==> config.mk <==
export PLATFORM = asap7
export DESIGN_NAME = teclado_emulador
export DESIGN_NICKNAME = d
export VERILOG_FILES = /design/src/rtl/teclado_emulador.sv
export SDC_FILE = /design/constraint.sdc
export NUM_CORES = 1
export LEC_CHECK = 0
export BUFFER_PORTS_ARGS = -buffer_cell BUFx2_ASAP7_75t_R
export CAP_MARGIN = 10
export CORE_UTILIZATION = 30
export CORNER = BC
export CTS_CLUSTER_DIAMETER = 10
export CTS_CLUSTER_SIZE = 10
export DETAILED_ROUTE_END_ITERATION = 7
export PLACE_DENSITY = 0.59
export SLEW_MARGIN = 40
export SYNTH_ARGS = -nofsm -noshare
export SYNTH_HDL_FRONTEND = slang
export SYNTH_SLANG_ARGS = --single-unit
==> constraint.sdc <==
# times in ps, capacitances in fF
create_clock -name clk -period 430 [get_ports clk]
set_input_delay 0 -clock clk [delete_from_list [all_inputs] [get_ports clk]]
set_output_delay 0 -clock clk [all_outputs]
set_load 5 [all_outputs]
==> src/rtl/teclado_emulador.sv <==
// teclado_emulador -- responder-side model of a 4x4 keypad matrix.
//
// Accepts a key code over a valid/ready handshake, then "presses" that key:
// the row line of the key follows its column line for HOLD_SCANS counted
// column visits, stays released for RELEASE_SCANS visits, then pulses done.
// A visit is a rising edge of the key's column line. If no visit arrives for
// TIMEOUT_CYC cycles the sequence aborts and err pulses.
//
// Optional build macro: TECLADO_REBOTE_EN adds contact bounce on pressed for
// the first BOUNCE_CYCLES cycles of each phase. Visits are ignored while the
// bounce is active.
//
// Ports:
//   clk        system clock, rising edge
//   rst_n      asynchronous active-low reset
//   col[3:0]   column lines from the scanner (active-high)
//   key_code   [3:2] row index, [1:0] column index; sampled at acceptance
//   key_valid  press request
//   key_ready  request can be accepted (IDLE)
//   fila[3:0]  row lines to the scanner, combinational from col
//   pressed    current effective key state
//   done       one-cycle pulse, sequence completed
//   err        one-cycle pulse, sequence aborted on timeout
module teclado_emulador #(
  parameter int HOLD_SCANS    = 4,
  parameter int RELEASE_SCANS = 2,
  parameter int TIMEOUT_CYC   = 1024,
  parameter int BOUNCE_CYCLES = 3
) (
  input  logic       clk,
  input  logic       rst_n,
  input  logic [3:0] col,
  input  logic [3:0] key_code,
  input  logic       key_valid,
  output logic       key_ready,
  output logic [3:0] fila,
  output logic       pressed,
  output logic       done,
  output logic       err
);

  localparam int MAX_SCANS = (HOLD_SCANS > RELEASE_SCANS) ? HOLD_SCANS : RELEASE_SCANS;
  localparam int VW        = $clog2(MAX_SCANS + 1);
  localparam int TW        = $clog2(TIMEOUT_CYC + 1);

  typedef enum logic [1:0] {IDLE, PRESS, RELEASE} state_t;

  state_t        state_q, state_d;
  logic [1:0]    r_q, r_d;
  logic [1:0]    c_q, c_d;
  logic          col_prev_q, col_prev_d;
  logic [VW-1:0] vcnt_q, vcnt_d;
  logic [TW-1:0] tcnt_q, tcnt_d;
  logic          done_q, done_d;
  logic          err_q, err_d;

  logic col_hit;
  logic accept;
  logic visit;
  logic in_bounce;

  assign col_hit   = col[c_q];
  assign accept    = key_valid && (state_q == IDLE);
  assign key_ready = (state_q == IDLE);
  assign done      = done_q;
  assign err       = err_q;
  assign fila      = (pressed && col_hit) ? (4'b0001 << r_q) : 4'b0000;

`ifdef TECLADO_REBOTE_EN
  localparam int BW = $clog2(BOUNCE_CYCLES + 1);

  logic [BW-1:0] bcnt_q, bcnt_d;

  assign in_bounce = (int'(bcnt_q) < BOUNCE_CYCLES);

  // Bounce phase counter restarts on every state change; its LSB gives the
  // alternating contact pattern.
  always_comb begin
    bcnt_d = bcnt_q;
    if ((state_q == IDLE) || (state_d != state_q)) begin
      bcnt_d = '0;
    end else if (in_bounce) begin
      bcnt_d = bcnt_q + 1'b1;
    end
  end

  always_ff @(posedge clk or negedge rst_n) begin
    if (!rst_n) begin
      bcnt_q <= '0;
    end else begin
      bcnt_q <= bcnt_d;
    end
  end

  always_comb begin
    pressed = 1'b0;
    if (state_q == PRESS) begin
      pressed = in_bounce ? ~bcnt_q[0] : 1'b1;
    end else if (state_q == RELEASE) begin
      pressed = in_bounce & bcnt_q[0];
    end
  end
`else
  assign in_bounce = 1'b0;
  assign pressed   = (state_q == PRESS);
`endif

  assign visit = (state_q != IDLE) && col_hit && !col_prev_q && !in_bounce;

  always_comb begin
    state_d = state_q;
    r_d     = r_q;
    c_d     = c_q;
    vcnt_d  = vcnt_q;
    tcnt_d  = tcnt_q;
    done_d  = 1'b0;
    err_d   = 1'b0;
    // On acceptance the edge detector already tracks the new column, so a
    // column that is high at entry is not seen as a visit.
    col_prev_d = accept ? col[key_code[1:0]] : col_hit;

    unique case (state_q)
      IDLE: begin
        vcnt_d = '0;
        tcnt_d = '0;
        if (key_valid) begin
          r_d     = key_code[3:2];
          c_d     = key_code[1:0];
          state_d = PRESS;
        end
      end
      PRESS, RELEASE: begin
        // A visit takes priority over a timeout in the same cycle.
        if (visit) begin
          tcnt_d = '0;
          if (int'(vcnt_q) + 1 == ((state_q == PRESS) ? HOLD_SCANS : RELEASE_SCANS)) begin
            vcnt_d = '0;
            if (state_q == PRESS) begin
              state_d = RELEASE;
            end else begin
              state_d = IDLE;
              done_d  = 1'b1;
            end
          end else begin
            vcnt_d = vcnt_q + 1'b1;
          end
        end else if (int'(tcnt_q) + 1 >= TIMEOUT_CYC) begin
          state_d = IDLE;
          err_d   = 1'b1;
          vcnt_d  = '0;
          tcnt_d  = '0;
        end else begin
          tcnt_d = tcnt_q + 1'b1;
        end
      end
      default: state_d = IDLE;
    endcase
  end

  always_ff @(posedge clk or negedge rst_n) begin
    if (!rst_n) begin
      state_q    <= IDLE;
      r_q        <= '0;
      c_q        <= '0;
      col_prev_q <= 1'b0;
      vcnt_q     <= '0;
      tcnt_q     <= '0;
      done_q     <= 1'b0;
      err_q      <= 1'b0;
    end else begin
      state_q    <= state_d;
      r_q        <= r_d;
      c_q        <= c_d;
      col_prev_q <= col_prev_d;
      vcnt_q     <= vcnt_d;
      tcnt_q     <= tcnt_d;
      done_q     <= done_d;
      err_q      <= err_d;
    end
  end

endmodule

==> results of run 1 <==
-- final timing paths --
| check | end | slack [ps] | cells past startpoint |
|---|---|---|---|
| worst max-delay path | vcnt_q[2] | 203 | 5 |
| worst max register to register | vcnt_q[2] | 203 | 5 |
| worst min-delay path | c_q[0] | 2 | 4 |
| worst min register to register | vcnt_q[1] | 49 | 1 |
| max in group asynchronous | tcnt_q[1] | 410 | 4 |
| min in group asynchronous | vcnt_q[2] | 3 | 4 |
-- worst max-delay path, delay by kind of cell (launching register included) --
kind	cells	cell delay (ps)
AO/OA/AOI/OAI	3	95
flip-flops	1	70
XOR/XNOR	1	41
buffers and inverters	1	9
-- cell families (layout without fill, tap and decap cells) --
| family | Yosys count | in the layout | share of synthesized area [%] |
|---|---|---|---|
| other | 1 | 22 | 0.2315 |
| AND/OR/NAND/NOR | 60 | 60 | 29.09 |
| flip-flops | 22 | 22 | 44.14 |
| XOR/XNOR | 2 | 2 | 1.698 |
| buffers and inverters | 22 | 51 | 6.636 |
| AO/OA/AOI/OAI | 30 | 30 | 18.21 |
-- cells in the final DEF (no fill, tap or decap), types with 2 or more instances in the layout --
cell type | synthesis | routed
AND3x1 | 15 | 15
AO21x1 | 16 | 16
DFFASRHQNx1 | 22 | 22
TIEHIx1 | 1 | 22
AND5x1 | 3 | 3
AND2x2 | 16 | 16
INVx1 | 17 | 17
OR3x1 | 4 | 4
XOR2x2 | 2 | 2
OR2x2 | 4 | 4
NAND2x1 | 9 | 9
OR4x1 | 2 | 2
OA211x2 | 2 | 2
BUFx2 | 1 | 32
NOR2x1 | 3 | 3
AO32x1 | 2 | 2
-- flip-flops by register name (all words and copies together), names as in the netlist --
name        flops
tcnt_q         10
vcnt_q          3
c_q             2
r_q             2
state_q         2
col_prev_q      1
done            1
err             1
-- through the flow --
step	hold WS [ps]	cells	worst slack [ps]
after floorplan	-16.90	158	233.2
after global placement	11.42	230	208.9
after detailed placement	11.81	230	206.5
after CTS	0.8779	245	202.0
after global routing	0.06180	245	193.7
final	2.308	245	202.5
-- power by group through the flow --
stage | clock network [W] | registers, W | logic, W
floorplan | 0 | 0.0000947 | 0.000158
finish | 0.0000357 | 0.0000992 | 0.000166
detailed placement | 0 | 0.000101 | 0.000165
CTS | 0.0000368 | 0.0000993 | 0.000167
global route | 0.0000389 | 0.000101 | 0.000174
global placement | 0 | 0.000101 | 0.000165
-- area by class of cell --
cell class | count | area [sq um]
Fill cell | 319 | 38.27
Multi-Input combinational cell | 92 | 9.258
Sequential cell | 22 | 8.340
Timing Repair Buffer | 29 | 2.114
Tap cell | 58 | 1.691
Tie cell | 22 | 0.9623
Inverter | 18 | 0.8019
Clock buffer | 3 | 0.2187
Clock inverter | 1 | 0.07290
-- per-layer routing --
| metal | vias up | wire length, um | GRT usage, % |
|---|---|---|---|
| M7 | - | 0 | 0 |
| M6 | 0 | 0 | 0 |
| M5 | 0 | 11 | 1.941 |
| M4 | 11 | 25 | 1.572 |
| M3 | 63 | 139 | 7.206 |
| M2 | 726 | 130 | 9.330 |
| M1 | 549 | - | - |
-- repair_timing --
action                                  in CTS  in global routing
hold buffers                                11                  0
endpoints found under the setup margin       0                  0
endpoints found under the hold margin       28                  0
==> results, run 1 <==
- Once the floorplan was initialized, standard cells occupied 30.61% of the core.
- The global routing usage summed across all routing layers is 4.062%.
- The number of optimization iterations in the first detailed-route pass is 4.
- The portion of total power attributed to combinational logic is 55.2%.
- In this run the horizontal extent of the chip is 9.936 um.
- The number of diodes added for antenna fixing is 0.
- The number of buffers inserted by port buffering is 18.
- The total via count after detailed routing is 1349.
- The DRC marker count from the first detailed-route iteration is 11.
- The die area is 98.72 sq um.
- After floorplanning, the core was sized to cover 61.73 sq um.
- The total setup buffers inserted after CTS is 0.
- The worst path uses 52.90% of the clock period.
- The CTS clock-pin slew for the worst setup and hold paths is 29 ps.
- The relative slew slack is 78.47%.
- The synthesis-stage register bit count is 22.
- The run finished with clean final reports.
- For this run, the leading register cell type out of synthesis is DFFASRHQNx1.
- After the last flow step, the layout net total stands at 199.
- The total power divided by cell area is 12840 nW/um^2.
- The worst setup path is launched from a flop.
- The die height is 9.936 um.
- The area of the mapped netlist is 18.90 sq um.
- The tree built by TritonCTS fans out to 22 sinks.
- The per-instance average area after synthesis is 0.1379 sq um.
- The launch point of the critical path is state_q[0].
- In this run the deepest clock path goes through 2 buffers.
- The maximum vdd drop is 0.002493 V.
- The count of synthesis-stage warnings from yosys is 1.
- The residual antenna-violating net count after detailed routing is 0.
- The average vias per placed instance is 5.506.
- The final number of hold-violating endpoints came to 0.
- Across the run, the number of max-cap violations was 0.
- The setup TNS after final layout is 0 ps.
- After detailed routing, the average wire length per cell comes to 1.253 um.
- The tree is rooted in a BUFx2.
- Data arrives at the worst endpoint at 252 ps.
- The routed wire length is 307 um.
- The maximum number of pins on one net before global-route repair is 23.
- The proportion of synthesized flip-flops having asynchronous set or reset is 100.0%.
- The number of gates resized after CTS is 0.
- The number of global-route vias before repair came to 1209.
- The post-place instance area is 22.37 sq um.
- The wire length of the first global-routing pass is 522 um.
- The total power after layout is 0.0003011 W.
- The net switching power is 0.0001346 W.
- The area growth from synthesis to layout is 24.15%.
- The maximum fanout along the worst path is 11.
- The switching part of the total power is 44.70%.
- Setup violations remaining at the end of the flow were counted as 0.
- Sorting the synthesized cells by area gives the leading types as DFFASRHQNx1 44%, AND2x2 7.4%, AO21x1 7.4%, AND3x1 6.9%, NAND2x1 4.2%.
- The source-to-sink clock delay at the later pin of the worst-skew pair is 36 ps.
- In this run, distinct cell masters in the synthesized netlist total 33.
- At the pin with the least slew margin, the transition time is 68.90 ps.
- The launch point of the worst hold path is key_code[0].
- The number of rows in the core area is 29.
- The source of the worst register-to-register timing path is state_q[0].
- For the worst setup path, the data required time is 454 ps.
- The proportion of netlist area held by the largest area contributor is 44.14%.
- On the final layout, the worst clock skew is 3.486 ps.
- STA classifies the critical path endpoint as a flop.
- The last weighted congestion value of the routability-driven placer is 0.5167.
- The share of the core filled with cells is 38.00%.
- Among all cell types in the netlist, the one instantiated most often is DFFASRHQNx1.
- The post-layout instance area is 23.46 sq um.
- Setup repair after global routing left no endpoint under its margin.
- For this run, design rule violations remaining after detail routing come to 0.
- The placed wire-length estimate after detailed placement is 242.3 um.
- 19 I/O pins were placed.
- The number of max-slew violations in the final report is 0.
- The share of the Yosys chip area taken by registers is 44.14%.
- Global routing finished with a remaining overflow of 0.
- The internal power component is 0.0001665 W.
- The critical path is of the reg -> reg type.
- On the worst path, the slowest cell contributes a delay of 70 ps.
- The H-tree depth is 1.
- The clock tree from TritonCTS is done.
- The number of clock buffers added by TritonCTS is 3.
- Among all stages on the critical path, the largest delay is contributed by DFFASRHQNx1.
- The leakage power is 10.50 nW.
- Ranked by instance count, the synthesized netlist is headed by 22 x DFFASRHQNx1, 17 x INVx1, 16 x AND2x2, 16 x AO21x1, 15 x AND3x1.
- The gate count after technology mapping is 137.
- The maximum frequency from static timing analysis is 4396 MHz.
- The share of total power in the clock network is 11.9%.
- The fraction of layout instances using a drive strength above 1 is 33.69%.
- Counting I/O delays and the setup requirement, the final critical path takes 227.5 ps.
- The critical path goes through XOR2x2 > INVx2 > AOI221x1 > AO21x1 > AO221x2.
- The kind of path behind the tightest hold check is in -> reg.
- The cell type with the largest total area after synthesis is DFFASRHQNx1.
- The sequential group share of total power is 32.9%.
Power figures use the tool's default switching activity.
==> run 2: changes to the inputs <==
==> constraint.sdc (replaced) <==
# times in ps, capacitances in fF
create_clock -name clk -period 210 [get_ports clk]
set_input_delay 0 -clock clk [delete_from_list [all_inputs] [get_ports clk]]
set_output_delay 0 -clock clk [all_outputs]
set_load 5 [all_outputs]
==> results, run 2 (synthesis results as in run 1) <==
- The flow ran to the end, and the final reports show no timing, DRC or antenna violations.
- The final net count is 207 (+4.0%).
- The die boundary width came to 9.936 um (unchanged).
- The number of optimization iterations in the first detailed-route pass is 3 (-1).
- The maximum number of pins on one net before global-route repair is 23 (unchanged).
- The number of sinks on the clock net is 22 (unchanged).
- The final global-route overflow total came to 0 (unchanged).
- Ranked by flip-flop count, first place goes to tcnt_q.
- The H-tree depth is 1 (unchanged).
- The shortest clock period the worst path allows after layout is 200.3 ps.
- The maximum frequency from static timing analysis is 4994 MHz.
- The worst setup path is of the reg -> out kind.
- The min-delay analysis places its worst path in the category in -> reg.
- The number of diodes added for antenna fixing was 0 (unchanged).
- The clock tree from TritonCTS is done.
- The worst path uses 95.36% of the clock period.
- The buffer cell driving the clock tree root is BUFx2.
- The wire length the detailed router placed on M2 is 137 um (+5.4%).
- The source-to-sink clock delay at the later pin of the worst-skew pair came to 35 ps (about the same).
- The die area is 98.72 sq um (unchanged).
- The setup TNS after final layout is 0 ps (unchanged).
- The DRC marker count from the first detailed-route iteration is 21 (+10).
- The placed instance count is 238 (+3.5%).
- The relative slew slack came to 78.21% (-0.26 points).
- The placed wire-length estimate after detailed placement is 250.7 um (+3.5%).
- The internal power component is 0.0003767 W (+130%).
- The initial core utilization is 30.61% (unchanged).
- The number of rows in the core area is 29 (unchanged).
- The I/O pin total is 19 (unchanged).
- The clock skew is 2.832 ps (-0.6533 ps).
- The arrival time at the worst endpoint was 200 ps (-51 ps).
- The commonest non-fill, non-tap cell in the layout is BUFx2.
- The area taken by flip-flops and latches is 8.340 sq um (unchanged).
- Setup repair after global routing left no endpoint under its margin.
- The wire length of the first global-routing pass is 573 um (+9.8%).
- The count of filler cells inserted in the layout is 314 (-1.6%).
- The total CTS buffers came to 3 (unchanged).
- The kind of end point of the critical path is a primary output.
- The portion of total power attributed to combinational logic is 57.8% (+2.6 points).
- The residual antenna-violating net count after detailed routing came to 0 (unchanged).
- The final setup violation count is 0 (unchanged).
- The number of max-slew violations in the final report is 0 (unchanged).
- The sequential group share of total power is 28.5% (-4.4 points).
- In the layout the commonest cells are 32 x BUFx2, 22 x DFFASRHQNx1, 22 x TIEHIx1, 17 x INVx1.
- The worst setup path is launched from a flop.
- The leakage power is 11.54 nW (+9.8%).
- The maximum vdd drop is 0.004962 V (+99%).
- The slack of the critical path was 9.746 ps (-192.8 ps).
- The placement-stage worst setup slack is 19.94 ps (-186.6 ps).
- The number of global-route vias before repair came to 1338 (+11%).
- The final number of hold-violating endpoints was 0 (unchanged).
- The number of violations of the max-capacitance limit came to 0 (unchanged).
- The multi-input logic area is 9.258 sq um (unchanged).
- The global routing usage summed across all routing layers came to 4.388% (+0.33 points).
- The fraction of layout instances using a drive strength above 1 was 36.41% (+2.7 points).
- The total via count after detailed routing is 1389 (+3.0%).
- The number of standard cells in the final layout excluding fillers was 253 (+3.3%).
- The largest registers in the layout are tcnt_q (10), vcnt_q (3).
- Signal routing reaches up to M5.
- The detailed-route DRC error count is 0 (unchanged).
- The average vias per placed instance is 5.490 (-0.29%).
- The maximum fanout along the worst path is 4 (-7).
- The switching part of the total power is 42.72% (-2.0 points).
- The total power divided by cell area is 27110 nW/um^2 (+110%).
- The routed length on M3 was 154 um (+11%).
- The area growth from synthesis to layout is 28.39%.
- The share of total power in the clock network was 13.8% (+1.9 points).
- The number of buffers inserted by port buffering came to 18 (unchanged).
- The flip-flop count of the largest register, all copies and words added is 10 (unchanged).
- The die height was 9.936 um (unchanged).
- The routed wire length is 322 um (+4.9%).
- The maximum clock path buffer count was 2 (unchanged).
- The total setup buffers inserted after CTS was 0 (unchanged).
- The net switching power was 0.0002809 W (+110%).
- The required time reported for the critical path endpoint is 210 ps (-244 ps).
- The detailed-route wire length per cell is 1.273 um (+1.6%).
- The CTS clock-pin slew for the worst setup and hold paths is 28 ps (about the same).
- The core outline area is 61.73 sq um (unchanged).
- The total length of routed M4 wires was 20 um (-20%).
- The last weighted congestion value of the routability-driven placer was 0.4984 (-3.5%).
- The measured slew at the worst slew-check pin was 69.71 ps (+0.8170 ps).
[run 2: cell types whose count changed in the layout (fill, tap and decap cells not counted)]
cell   before  now
BUFx3       0    8
INVx3       1    0
BUFx8       0    1
[run 2: metal layers]
layer	vias to the layer above	GRT usage (%)
M1	565	-
M2	760	10.17
M3	53	8.222
M4	11	1.654
M5	0	1.424
M6	0	0
M7	-	0
[run 2: area by class of cell]
| class | count | share of cell area, % |
|---|---|---|
| well taps | 58 | 6.971 |
| multi-input cells | 92 | 38.16 |
| repair buffers | 37 | 11.60 |
| clock buffers | 4 | 1.623 |
| flip-flops and latches | 22 | 34.38 |
| tie cells | 22 | 3.966 |
| inverters | 18 | 3.305 |
[run 2: worst max-delay path: stages, from the launching register on]
cell	delay, ps
DFFASRHQNx1	49
INVx1	17
AO211x2	24
OA21x2	17
AND2x2	18
AND3x1	18
BUFx2	20
[run 2: through the flow]
stage          hold WS (ps)  power (W)  instance area [sq um]  util, %
2_1_floorplan        -16.90  0.0005167                  19.81        -
4_1_cts               1.289  0.0006626                  24.26    39.30
6_report              2.671  0.0006577                  24.26    39.30
3_5_place_dp          12.24  0.0005686                  23.07    37.36
3_3_place_gp          11.89  0.0005674                  23.07    37.36
5_1_grt               1.738  0.0006835                  24.26    39.30
[run 2: path summary, 6_finish.rpt]
kind | from | slack (ps) | cells after the start | to
worst max-delay path | c_q[0] | 10 | 6 | fila[0]
worst min-delay path | key_code[0] | 3 | 4 | c_q[0]
worst max register to register | tcnt_q[1] | 17 | 5 | tcnt_q[8]
worst min register to register | tcnt_q[3] | 49 | 2 | tcnt_q[3]
max in group asynchronous | rst_n | 189 | 4 | tcnt_q[3]
min in group asynchronous | rst_n | 4 | 4 | err
[run 2: repair_timing]
action                                  in CTS  in global routing
hold buffers                                11                  0
endpoints found under the setup margin       0                  0
endpoints found under the hold margin       28                  0
gates resized for setup                      0                  0
[run 2: power by group through the flow]
stage	Clock, W	Sequential, W	Combinational, W
floorplan	0	0.000194	0.000323
global placement	0	0.000191	0.000376
detailed placement	0	0.000192	0.000377
CTS	0.0000931	0.000188	0.000382
global route	0.0000962	0.000190	0.000397
finish	0.0000904	0.000187	0.000380
